==> config.mk <==
export PLATFORM = asap7
export DESIGN_NAME = countdown_matrix_ctrl
export DESIGN_NICKNAME = d
export VERILOG_FILES = /design/src/rtl/countdown_matrix_ctrl.sv
export SDC_FILE = /design/constraint.sdc
export NUM_CORES = 1
export LEC_CHECK = 0
export BUFFER_PORTS_ARGS = -buffer_cell BUFx2_ASAP7_75t_R
export CAP_MARGIN = 15
export CORE_MARGIN = 1.5
export CORE_UTILIZATION = 25
export CORNER = BC
export CTS_CLUSTER_DIAMETER = 25
export DETAILED_ROUTE_END_ITERATION = 12
export HOLD_SLACK_MARGIN = 15.0
export PLACE_DENSITY_LB_ADDON = 0.08
export SLEW_MARGIN = 20
export SYNTH_ARGS = -nofsm -noshare
export SYNTH_HDL_FRONTEND = slang
export SYNTH_SLANG_ARGS = --single-unit
==> constraint.sdc <==
# times in ps, capacitances in fF
create_clock -name i_clk -period 460 [get_ports i_clk]
set_clock_uncertainty 20 [all_clocks]
set_input_delay 92 -clock i_clk [delete_from_list [all_inputs] [get_ports i_clk]]
set_output_delay 92 -clock i_clk [all_outputs]
set_load 2 [all_outputs]
==> src/rtl/countdown_matrix_ctrl.sv <==
// Row-scan, count FSM and blink gating for the dot-matrix countdown display.
// Optional AUTO_RELOAD_EN: restart the count and pulse done instead of holding in DONE.
module countdown_matrix_ctrl #(
  parameter int ROWS      = 16,
  parameter int ROW_W     = 4,
  parameter int COLS      = 16,
  parameter int CNT_DIV   = 33554432,
  parameter int SCAN_DIV  = 65536,
  parameter int BLINK_DIV = 8388608,
  parameter int HI        = 9,
  parameter int LO        = 4
) (
  input  logic             i_clk,
  input  logic             i_rst,
  input  logic             i_start,
  input  logic             i_pause,
  input  logic             i_dir,
  input  logic             i_load,
  input  logic [3:0]       i_load_val,
  input  logic [COLS-1:0]  i_col_ptn,
  output logic [ROW_W-1:0] o_row_bin,
  output logic [3:0]       o_digit,
  output logic [COLS-1:0]  o_col,
  output logic             o_done,
  output logic             o_running
);

  localparam int SW = (SCAN_DIV > 1) ? $clog2(SCAN_DIV) : 1;
  localparam int CW = (CNT_DIV > 1) ? $clog2(CNT_DIV) : 1;
  localparam int BW = (BLINK_DIV > 1) ? $clog2(BLINK_DIV) : 1;

  localparam logic [SW-1:0]    SCAN_TC  = SW'(SCAN_DIV - 1);
  localparam logic [CW-1:0]    CNT_TC   = CW'(CNT_DIV - 1);
  localparam logic [BW-1:0]    BLINK_TC = BW'(BLINK_DIV - 1);
  localparam logic [ROW_W-1:0] ROW_TC   = ROW_W'(ROWS - 1);
  localparam logic [3:0]       LO_D     = 4'(LO);
  localparam logic [3:0]       HI_D     = 4'(HI);

  typedef enum logic [1:0] {
    S_IDLE,
    S_RUN,
    S_PAUSE,
    S_DONE
  } state_t;

  state_t           r_state, w_state_nx;
  logic [3:0]       r_digit, w_digit_nx;
  logic [ROW_W-1:0] r_row, w_row_nx;
  logic [SW-1:0]    r_scan, w_scan_nx;
  logic [CW-1:0]    r_cnt, w_cnt_nx;
  logic [BW-1:0]    r_blink, w_blink_nx;
  logic             r_blank, w_blank_nx;
  logic             r_dir_q, w_dir_nx;
  logic             r_done, r_running;
  logic             w_pulse;
  logic [3:0]       w_clamp, w_end;
  logic             w_scan_tc, w_cnt_tc, w_blink_tc;

  always_comb begin
    w_scan_tc  = (r_scan == SCAN_TC);
    w_cnt_tc   = (r_cnt == CNT_TC);
    w_blink_tc = (r_blink == BLINK_TC);
    w_end      = r_dir_q ? HI_D : LO_D;
    w_clamp    = i_load_val;
    if (i_load_val < LO_D) w_clamp = LO_D;
    if (i_load_val > HI_D) w_clamp = HI_D;

    w_scan_nx = w_scan_tc ? '0 : r_scan + SW'(1);
    w_row_nx  = r_row;
    if (w_scan_tc)
      w_row_nx = (r_row == ROW_TC) ? '0 : r_row + ROW_W'(1);

    w_state_nx = r_state;
    w_digit_nx = r_digit;
    w_dir_nx   = r_dir_q;
    w_cnt_nx   = r_cnt;
    w_blink_nx = '0;
    w_blank_nx = 1'b0;
    w_pulse    = 1'b0;

    if (i_load) begin
      w_digit_nx = w_clamp;
      w_state_nx = S_IDLE;
      w_cnt_nx   = '0;
    end else begin
      unique case (r_state)
        S_IDLE: begin
          if (i_start) begin
            w_dir_nx   = i_dir;
            w_state_nx = S_RUN;
            w_cnt_nx   = '0;
          end
        end
        S_RUN: begin
          if (i_pause) begin
            w_state_nx = S_PAUSE;
          end else if (w_cnt_tc) begin
            w_cnt_nx = '0;
            if (r_digit == w_end) begin
`ifdef AUTO_RELOAD_EN
              w_digit_nx = r_dir_q ? LO_D : HI_D;
              w_pulse    = 1'b1;
`else
              w_state_nx = S_DONE;
`endif
            end else begin
              w_digit_nx = r_dir_q ? r_digit + 4'd1
                                   : r_digit - 4'd1;
            end
          end else begin
            w_cnt_nx = r_cnt + CW'(1);
          end
        end
        S_PAUSE: begin
          if (!i_pause) w_state_nx = S_RUN;
        end
        S_DONE: begin
          if (i_start) begin
            w_dir_nx   = i_dir;
            w_digit_nx = i_dir ? LO_D : HI_D;
            w_state_nx = S_RUN;
            w_cnt_nx   = '0;
          end else begin
            w_blink_nx = w_blink_tc ? '0 : r_blink + BW'(1);
            w_blank_nx = w_blink_tc ? ~r_blank : r_blank;
          end
        end
        default: w_state_nx = S_IDLE;
      endcase
    end
  end

  always_ff @(posedge i_clk) begin
    if (i_rst) begin
      r_state   <= S_IDLE;
      r_digit   <= HI_D;
      r_row     <= '0;
      r_scan    <= '0;
      r_cnt     <= '0;
      r_blink   <= '0;
      r_blank   <= 1'b0;
      r_dir_q   <= 1'b0;
      r_done    <= 1'b0;
      r_running <= 1'b0;
    end else begin
      r_state   <= w_state_nx;
      r_digit   <= w_digit_nx;
      r_row     <= w_row_nx;
      r_scan    <= w_scan_nx;
      r_cnt     <= w_cnt_nx;
      r_blink   <= w_blink_nx;
      r_blank   <= w_blank_nx;
      r_dir_q   <= w_dir_nx;
      r_done    <= (w_state_nx == S_DONE) | w_pulse;
      r_running <= (w_state_nx == S_RUN);
    end
  end

  assign o_row_bin = r_row;
  assign o_digit   = r_digit;
  assign o_done    = r_done;
  assign o_running = r_running;
  assign o_col     = r_blank ? '0 : i_col_ptn;

endmodule
# After elaboration in Yosys (flattened, before gate mapping)
# Cells that the tools add are included.
[word_totals]
regBits = 78
input_bits = 26
out_inout_bits = 26
[classes]
addsub = 6
order_cmp = 2
n_eq_ne = 16
n_mux = 24
bitwise = 3
n_reduce_logical = 11
[op_table]
columns = ["cell", "n"]
rows = [
  ["$mux 25", 3],
  ["$pmux 25 s2", 1],
  ["$mux 4", 11],
  ["$add 25x1->25 const B", 1],
  ["$eq 25x25->1 const B", 1],
  ["$add 23x1->23 const B", 1],
  ["$eq 23x23->1 const B", 1],
  ["$add 16x1->16 const B", 1],
  ["$eq 16x16->1 const B", 1],
  ["$mux 16", 1],
  ["$mux 2", 6],
  ["$ne 3x3->1 const B", 4],
  ["$add 4x1->4 const B", 2],
  ["$pmux 4 s2", 1],
  ["$eq 2x2->1 const B", 3],
  ["$pmux 2 s3", 1],
  ["$reduce_and 3->1", 2],
  ["$reduce_or 2->1", 3],
  ["$reduce_and 5->1", 1],
  ["$reduce_or 5->1", 1],
  ["$eq 2x1->1 const B", 2],
  ["$eq 4x4->1", 1],
  ["$eq 4x4->1 const B", 1],
  ["$gt 4x4->1 const B", 1],
  ["other kinds (9)", 11],
]

# Longest topological paths before layout
# Gate-level depths: netlist of run 1.
[depth]
depth_word = 8
ltp_mapped = 9
ltp_nobuf = 6

# Worst setup path before layout of run 1
# OpenSTA, ideal clock, no wires.
[synth_timing]
kind = "register -> register"
startpoint = "reg r_blink[0]"
endpoint = "reg r_blink[21]"
setup_ps = 14.9
arrival_ps = 262.5
setup_slack_ps = 162.6
stages_incl_launch_ff = 9
period_less_slack_ps = 297.4
path_cell_list = "DFFHQNx1 > OR5x2 > OR5x1 > BUFx6f > OR4x1 > BUFx6f > OR5x1 > XOR2x2 > AND2x4"
[synth_via]
elab_chain_cells = 2
elab_cells_between_ends = 3
classes_between = "add/sub: 1; eq/ne: 1; reduce/logical: 1"
[synth_lines]
columns = ["item", "line", "rtl"]
rows = [
  ["start: declaration", "51", "logic [BW-1:0] r_blink, w_blink_nx;"],
  ["start signal: assignment", "151", "r_blink <= w_blink_nx;"],
  ["branches (longest 2 deep; another with $add 23x1->23)", "-", ""],
]
# Several ways; the timed one is not identified.
# A chain may end at the register's enable or synchronous reset.

# Worst setup path in the final report of run 1
[layout_timing]
startpoint = "reg r_blink[0]"
endpoint = "reg r_blink[12]"
# The elaborated chain is that of the path after synthesis.

==> results of run 1 <==
## stage by stage
step            util  instance area [um^2]  power [W]  worst slack (ps)  hold WS (ps)
5_1_grt        0.289                  61.9   0.000511              92.3          18.2
3_3_place_gp   0.280                  60.0   0.000320               106          16.1
6_report       0.289                  61.9   0.000497               107          15.9
4_1_cts        0.289                  61.9   0.000503               107          16.3
3_5_place_dp   0.280                  60.0   0.000320               103          16.3
2_1_floorplan      -                  54.4   0.000307               163          15.0
## power groups by stage
stage          Sequential, W  Clock [W]  Combinational, W
2_1_floorplan       0.000271          0         0.0000353
3_3_place_gp        0.000272          0         0.0000476
3_5_place_dp        0.000272          0         0.0000475
4_1_cts             0.000262   0.000193         0.0000477
5_1_grt             0.000262   0.000200         0.0000493
6_report            0.000262   0.000188         0.0000470
## placed cells by master, fill, tap and decap left out, drive strengths merged
master / Yosys / final
DFFHQN: 78 / 78
BUF: 15 / 62
AND3: 44 / 44
AND2: 42 / 42
NAND2: 30 / 30
INV: 23 / 28
OAI21: 27 / 27
OR3: 26 / 26
OR2: 18 / 18
XOR2: 14 / 14
OR5: 13 / 13
AO21: 12 / 12
NOR2: 11 / 11
OR4: 11 / 11
OA211: 7 / 7
OA21: 5 / 5
XNOR2: 4 / 4
AND4: 4 / 4
AOI21: 4 / 4
AOI211: 3 / 3
AO32: 2 / 2
NOR3: 2 / 2
OA31: 1 / 1
OA22: 1 / 1
AOI22: 1 / 1
AND5: 1 / 1
AO22: 1 / 1
FA: 1 / 1
## cells in the mapped netlist, drive strengths merged
| library cell | instances | area [um^2] |
|---|---|---|
| AND5 | 1 | 0.292 |
| FA | 1 | 0.204 |
| AO32 | 2 | 0.233 |
| NOR2 | 11 | 0.962 |
| AND3 | 44 | 3.85 |
| OA211 | 7 | 0.816 |
| INV | 23 | 1.01 |
| XOR2 | 14 | 2.25 |
| NAND2 | 30 | 2.62 |
| AOI22 | 1 | 0.146 |
| AOI21 | 4 | 0.467 |
| OA21 | 5 | 0.510 |
| AND2 | 42 | 3.73 |
| OR3 | 26 | 2.36 |
| OAI21 | 27 | 3.15 |
| OR2 | 18 | 1.69 |
| OR4 | 11 | 1.12 |
| OR5 | 13 | 1.53 |
| AO22 | 1 | 0.131 |
| AOI211 | 3 | 0.525 |
| DFFHQN | 78 | 22.7 |
| XNOR2 | 4 | 0.642 |
| OA22 | 1 | 0.146 |
| OA31 | 1 | 0.219 |
| AO21 | 12 | 1.05 |
| AND4 | 4 | 0.408 |
| BUF | 15 | 1.27 |
| NOR3 | 2 | 0.321 |
## layout make-up
| type | count | area share |
|---|---|---|
| multi-input cells | 285 | 0.475 |
| flip-flops and latches | 78 | 0.367 |
| repair buffers | 51 | 0.0601 |
| well taps | 108 | 0.0509 |
| clock buffers | 11 | 0.0231 |
| inverters | 23 | 0.0163 |
| clock inverters | 5 | 0.00777 |
## worst min-delay path by stage
stage               from   endpoint  slack, ps  depth (start not counted)
5_1_grt        r_cnt[21]  r_cnt[21]         18                          1
4_1_cts        r_cnt[21]  r_cnt[21]         16                          1
2_1_floorplan  r_cnt[21]  r_cnt[21]         15                          1
3_3_place_gp   r_cnt[21]  r_cnt[21]         16                          1
6_report       r_cnt[21]  r_cnt[21]         16                          1
3_5_place_dp   r_cnt[21]  r_cnt[21]         16                          1
## worst max-delay path, cell delays in order, from the launching register on
cell,delay [ps]
DFFHQNx1_ASAP7_75t_R,50
OR5x2_ASAP7_75t_R,45
OR5x1_ASAP7_75t_R,57
OR4x1_ASAP7_75t_R,53
NOR3x1_ASAP7_75t_R,20
NOR2x1_ASAP7_75t_R,47
OA211x2_ASAP7_75t_R,50
## cell families (layout without fill, tap and decap cells)
family / Yosys count / count (layout)
AND/OR/NAND/NOR: 202 / 202
flip-flops: 78 / 78
AO/OA/AOI/OAI: 64 / 64
buffers and inverters: 38 / 90
XOR/XNOR: 18 / 18
adder cells (fa/ha/maj): 1 / 1
## flip-flops by register name, summed over array words and instances, names as in the netlist
name / count
r_cnt: 25
r_blink: 23
r_scan: 16
o_digit: 4
o_row_bin: 4
r_state: 2
o_done: 1
o_running: 1
r_blank: 1
r_dir_q: 1
## layer usage
metal | track usage | vias up | wire, um
M4 | 0.0170 | 46 | 55
M7 | 0 | - | 0
M1 | - | 1486 | -
M2 | 0.0896 | 1847 | 435
M3 | 0.0718 | 99 | 460
M6 | 0 | 0 | 0
M5 | 0.0141 | 0 | 37
==> results.rst, run 1 <==
.. list-table::
   :header-rows: 1

   * - Metric
     - Value
   * - Endpoint of the worst-slack reg-to-reg timing path
     - r_blink[12]
   * - Fraction of the mapped netlist area in simple logic gates
     - 0.347
   * - Launching instance or port of the critical path
     - r_blink[0]
   * - Number of CTS-inserted buffers
     - 9
   * - Number of fill cells in the layout
     - 1000
   * - Largest net degree at the start of global routing
     - 23
   * - Number of synthesized register bits
     - 78
   * - Internal Pwr Total
     - 0.000368 W
   * - Max rail drop VDD
     - 0.00187 V
   * - Xor-xnor portion of the synthesized cell area
     - 0.0531
   * - CTS sink count
     - 78
   * - Per-instance average area after synthesis
     - 0.136 um^2
   * - TritonCTS clock tree
     - done
   * - Per-cell routed wire length
     - 1.76 um
   * - DIE AREA
     - 315 um^2
   * - Period minus WS final
     - 353 ps
   * - Capture point of the critical path
     - r_blink[12]
   * - Area taken by multi-input logic gates
     - 29.4 um^2
   * - Compound-Gate Fraction of Synth Area
     - 0.136
   * - Setup TNS Final
     - 0 ps
   * - Remaining global-route overflow
     - 0
   * - Area overhead of the layout relative to synthesis
     - 13.8%
   * - Total wirelength of the detailed-routed design
     - 989 um
   * - Summed instance area of the synthesized netlist
     - 54.4 um^2
   * - Share of the clock period used by the worst path
     - 0.768
   * - Type of destination of the critical path
     - flip-flop
   * - Iter 0 DRT Violations
     - 79
   * - Flop-to-flop setup slack
     - 107 ps
   * - Share of total power in the clock network
     - 0.378
   * - Die Wd
     - 17.8 um
   * - Gate count of the mapped netlist
     - 401
   * - Syn. warnings
     - 1
   * - Floorplan die height
     - 17.8 um
   * - Number of nets with antenna violations after routing
     - 0
   * - Final-stage net count
     - 475
   * - Count of boundary I/O pins
     - 52
   * - Unrepaired setup endpoints after global routing
     - no
   * - Final number of hold-violating endpoints
     - 0
   * - Global-route wire length before repair
     - 1.62 mm
   * - Placement row count
     - 54
   * - Buffer depth of the longest clock path
     - 2
   * - Relative slew margins
     - 0.663
   * - CP max FO
     - 22
   * - # diodes
     - 0
   * - Post-CTS resize count
     - 0
   * - Via count normalized by instance count
     - 6.20
   * - Final count of pins violating max slew
     - 0
   * - Share of layout cells above drive strength 1
     - 0.360
   * - Setup-failing EPs final
     - 0
   * - Req. time, crit path
     - 486 ps
   * - Dominant combinational cell family by area after synthesis
     - simple AND/OR/NAND/NOR gates
   * - Tot GR Track Use
     - 0.0392
   * - Fin cells
     - 561
   * - Psw
     - 0.000128 W
   * - HPWL reported at the end of detailed placement
     - 743 um
   * - Type of the worst min-delay path
     - flip-flop to flip-flop
   * - Reg2reg path depth
     - 6
   * - Drt pass-1 iters
     - 2
   * - Placed insts
     - 545
   * - Number of global-route vias before repair
     - 3367
   * - DRC Markers
     - 0
   * - FF-to-FF Start
     - r_blink[0]
   * - Number of nets in the synthesized netlist
     - 428
   * - Setup repair bufs after CTS
     - 0
   * - Part of the Yosys area used for sequential elements
     - 0.418
   * - Launching element type of the critical path
     - flip-flop
   * - Fraction of the mapped netlist area in adder cells
     - 0.00375
   * - Switching Fraction
     - 0.258
   * - Clock Pin Slew Worst Setup and Hold Paths
     - 20 ps
   * - Max-capacitance violation count
     - 0
   * - Tightest Pin Transition
     - 108 ps
   * - Clock latency reported for the late side of the worst-skew pair
     - 50 ps
   * - Combinational group share of total power
     - 0.095
   * - Distinct cells, synth
     - 34
   * - Count of input and output buffers
     - 51
   * - Hold-fix buffers at CTS
     - 0
   * - Total via count after detailed routing
     - 3478
   * - CTS root buffer
     - BUFx4_ASAP7_75t_R
   * - Fmax achieved
     - 2830 MHz
   * - Leak Pwr
     - 37.6 nW
   * - Critical Setup Path Class
     - flip-flop to flip-flop
   * - Final RePlAce weighted congestion
     - 0.529
   * - Core region area
     - 214 um^2
   * - Part of the power in registers
     - 0.527
   * - Outcome
     - completed
   * - Number of H-tree levels
     - 3
   * - Starting utilization of the core area
     - 0.254
   * - Power density over the cells
     - 8030 nW/um^2
   * - Sequential cell area
     - 22.7 um^2
   * - Arrival time of the worst setup path
     - 380 ps
Power figures use the tool's default switching activity.
==> run 2: changes to the inputs <==
ABC_AREA = 1   (was default)
clock period = 347 ps   (was 460 ps; I/O delays follow)
==> results.rst, run 2 <==
.. list-table::
   :header-rows: 1

   * - Metric
     - Value
   * - Placed insts
     - 654
   * - Total via count after detailed routing
     - 3851
   * - Number of CTS-inserted buffers
     - 9
   * - Syn. warnings
     - 1
   * - Fraction of the mapped netlist area in adder cells
     - 0.00324
   * - Remaining global-route overflow
     - 0
   * - Synth Flop Type
     - DFFHQNx1_ASAP7_75t_R
   * - Compound-Gate Fraction of Synth Area
     - 0.142
   * - Fraction of synthesis flops using an asynchronous set or reset pin
     - 0
   * - Count of boundary I/O pins
     - 52
   * - Power density over the cells
     - 9130 nW/um^2
   * - Share of layout cells above drive strength 1
     - 0.303
   * - Arrival time of the worst setup path
     - 165 ps
   * - Top library cells by usage in the layout, fill and taps aside
     - 81 x NOR2x1_ASAP7_75t_R, 78 x DFFHQNx1_ASAP7_75t_R, 70 x INVx1_ASAP7_75t_R, 55 x BUFx2_ASAP7_75t_R, 46 x NAND2x1_ASAP7_75t_R
   * - Gate count of the mapped netlist
     - 497
   * - Setup-failing EPs final
     - 0
   * - Placement row count
     - 58
   * - Combinational group share of total power
     - 0.112
   * - Buffer depth of the longest clock path
     - 2
   * - Reg2reg path depth
     - 7
   * - Count of input and output buffers
     - 51
   * - Type of destination of the critical path
     - output pin
   * - Largest net degree at the start of global routing
     - 24
   * - Launching element type of the critical path
     - flip-flop
   * - Number of nets in the synthesized netlist
     - 524
   * - HPWL reported at the end of detailed placement
     - 835 um
   * - Setup TNS Final
     - 0 ps
   * - Die Wd
     - 18.9 um
   * - Share of total power in the clock network
     - 0.351
   * - Final RePlAce weighted congestion
     - 0.504
   * - Outcome
     - completed
   * - Area overhead of the layout relative to synthesis
     - 12.1%
   * - Largest register FFs
     - 25
   * - Req. time, crit path
     - 258 ps
   * - Max-capacitance violation count
     - 0
   * - CTS sink count
     - 78
   * - Xor-xnor portion of the synthesized cell area
     - 0.0713
   * - Relative slew margins
     - 0.738
   * - Tot GR Track Use
     - 0.0389
   * - DRC Markers
     - 0
   * - Unrepaired setup endpoints after global routing
     - no
   * - Part of the power in registers
     - 0.536
   * - Critical Setup Path Class
     - flip-flop to output pin
   * - Final-stage net count
     - 577
   * - Part of the Yosys area used for sequential elements
     - 0.361
   * - Fmax achieved
     - 3940 MHz
   * - Leak Pwr
     - 41.3 nW
   * - Floorplan die height
     - 18.9 um
   * - Period minus WS final
     - 254 ps
   * - Clock latency reported for the late side of the worst-skew pair
     - 49 ps
   * - DIE AREA
     - 356 um^2
   * - Capture point of the critical path
     - o_col[6]
   * - Setup repair bufs after CTS
     - 0
   * - Switching Fraction
     - 0.253
   * - CP max FO
     - 18
   * - Fraction of the mapped netlist area in simple logic gates
     - 0.347
   * - Flop-to-flop setup slack
     - 99 ps
   * - Per-instance average area after synthesis
     - 0.127 um^2
   * - Type of the worst min-delay path
     - flip-flop to flip-flop
   * - Endpoint of the worst-slack reg-to-reg timing path
     - o_row_bin[1]
   * - Leading registers by flop count
     - r_cnt (25), r_blink (23), r_scan (16)
   * - TritonCTS clock tree
     - done
   * - Number of synthesized register bits
     - 78
   * - Core region area
     - 248 um^2
   * - Top post-synthesis cells by area
     - DFFHQNx1_ASAP7_75t_R 36%, NOR2x1_ASAP7_75t_R 11%, NAND2x1_ASAP7_75t_R 6.4%
   * - Most common cell after layout, fill and taps aside
     - NOR2x1_ASAP7_75t_R
   * - Global-route wire length before repair
     - 1.81 mm
   * - Internal Pwr Total
     - 0.000481 W
   * - Max rail drop VDD
     - 0.00211 V
   * - FF-to-FF Start
     - r_scan[0]
   * - Number of global-route vias before repair
     - 3756
   * - Area share of the largest cell type after synthesis
     - 0.361
   * - Psw
     - 0.000163 W
   * - Total wirelength of the detailed-routed design
     - 1.09 mm
   * - CTS root buffer
     - BUFx4_ASAP7_75t_R
   * - Dominant combinational cell family by area after synthesis
     - simple AND/OR/NAND/NOR gates
   * - Starting utilization of the core area
     - 0.254
   * - Fin cells
     - 671
   * - # diodes
     - 0
   * - Summed instance area of the synthesized netlist
     - 63.0 um^2
   * - Number of H-tree levels
     - 3
   * - Final count of pins violating max slew
     - 0
   * - Iter 0 DRT Violations
     - 48
   * - Most common cell in the synthesized netlist
     - NOR2x1_ASAP7_75t_R
   * - Share of the clock period used by the worst path
     - 0.732
   * - Drt pass-1 iters
     - 2
   * - Via count normalized by instance count
     - 5.74
   * - Register bank with the most flops
     - r_cnt
   * - Distinct cells, synth
     - 37
   * - Tightest Pin Transition
     - 83.9 ps
   * - Most frequent cells after synthesis
     - 81 x NOR2x1_ASAP7_75t_R, 78 x DFFHQNx1_ASAP7_75t_R, 70 x INVx1_ASAP7_75t_R
   * - Final number of hold-violating endpoints
     - 0
   * - Launching instance or port of the critical path
     - r_blank
   * - Clock Pin Slew Worst Setup and Hold Paths
     - 18 ps
   * - Per-cell routed wire length
     - 1.63 um
   * - Number of nets with antenna violations after routing
     - 0
   * - Post-synth top area cell
     - DFFHQNx1_ASAP7_75t_R
## run 2: cell types whose count changed after synthesis, moves of 21 or more
cell and delta:
INVx1_ASAP7_75t_R +47, NOR2x1_ASAP7_75t_R +70, AND3x1_ASAP7_75t_R -26, OR3x1_ASAP7_75t_R -22
AOI21x1_ASAP7_75t_R +21
## run 2: repair_timing
item	4_1_cts	5_1_grt
setup endpoints to repair	0	0
resized for setup	0	0
hold buffers	0	1
endpoints found under the hold margin	0	2
## run 2: layout make-up
| cell class | instances | area, um^2 |
|---|---|---|
| clock buffers | 14 | 1.49 |
| multi-input cells | 334 | 35.5 |
| clock inverters | 2 | 0.175 |
| flip-flops and latches | 78 | 22.7 |
| repair buffers | 55 | 4.11 |
| inverters | 72 | 3.21 |
| fillers | 1151 | 177 |
| well taps | 116 | 3.38 |
## run 2: kinds of logic (layout without fill, tap and decap cells)
logic type      count (synthesis)  after routing
fa+ha+maj                       1              1
simple gates                  224            224
xor+xnor                       28             28
flops                          78             78
buf+inv                        85            143
compound gates                 81             81
## run 2: power by group through the flow
stage	Combinational (W)	Clock (W)	Sequential [W]
floorplan	0.0000566	0	0.000359
global placement	0.0000735	0	0.000359
detailed placement	0.0000731	0	0.000359
CTS	0.0000733	0.000235	0.000346
global route	0.0000764	0.000246	0.000346
finish	0.0000724	0.000227	0.000346
## run 2: worst max-delay path: stages, from the launching register on
cell and delay [ps]:
DFFHQNx1_ASAP7_75t_R 70, AND2x2_ASAP7_75t_R 30, BUFx2_ASAP7_75t_R 16
## run 2: metal layers
metal	part of all wire	up-vias	track usage	routed length, um
M1	-	1673	-	-
M2	0.47	2048	0.0910	517
M3	0.45	108	0.0716	490
M4	0.057	22	0.0159	62
M5	0.021	0	0.0120	23
M6	0	0	0	0
M7	0	-	0	0
## run 2: worst min-delay path by stage
stage	from	to	slack (ps)	cells after the start
after floorplan	r_blink[22]	r_blink[22]	17	1
after global placement	r_blink[22]	r_blink[22]	18	1
after detailed placement	r_blink[22]	r_blink[22]	18	1
after CTS	i_rst	o_row_bin[3]	16	2
after global routing	r_blink[22]	r_blink[22]	20	1
final	r_blink[22]	r_blink[22]	18	1
## run 2: per-stage QoR
step,area [um^2],hold slack [ps],setup WS [ps],utilization,total power (W)
6_report,70.6,18.0,93.0,0.285,0.000645
5_1_grt,70.6,20.4,82.8,0.285,0.000668
4_1_cts,70.5,16.0,88.2,0.285,0.000654
3_5_place_dp,68.9,18.0,81.2,0.278,0.000432
3_3_place_gp,68.9,17.7,84.7,0.278,0.000433
2_1_floorplan,63.0,16.5,109,-,0.000415
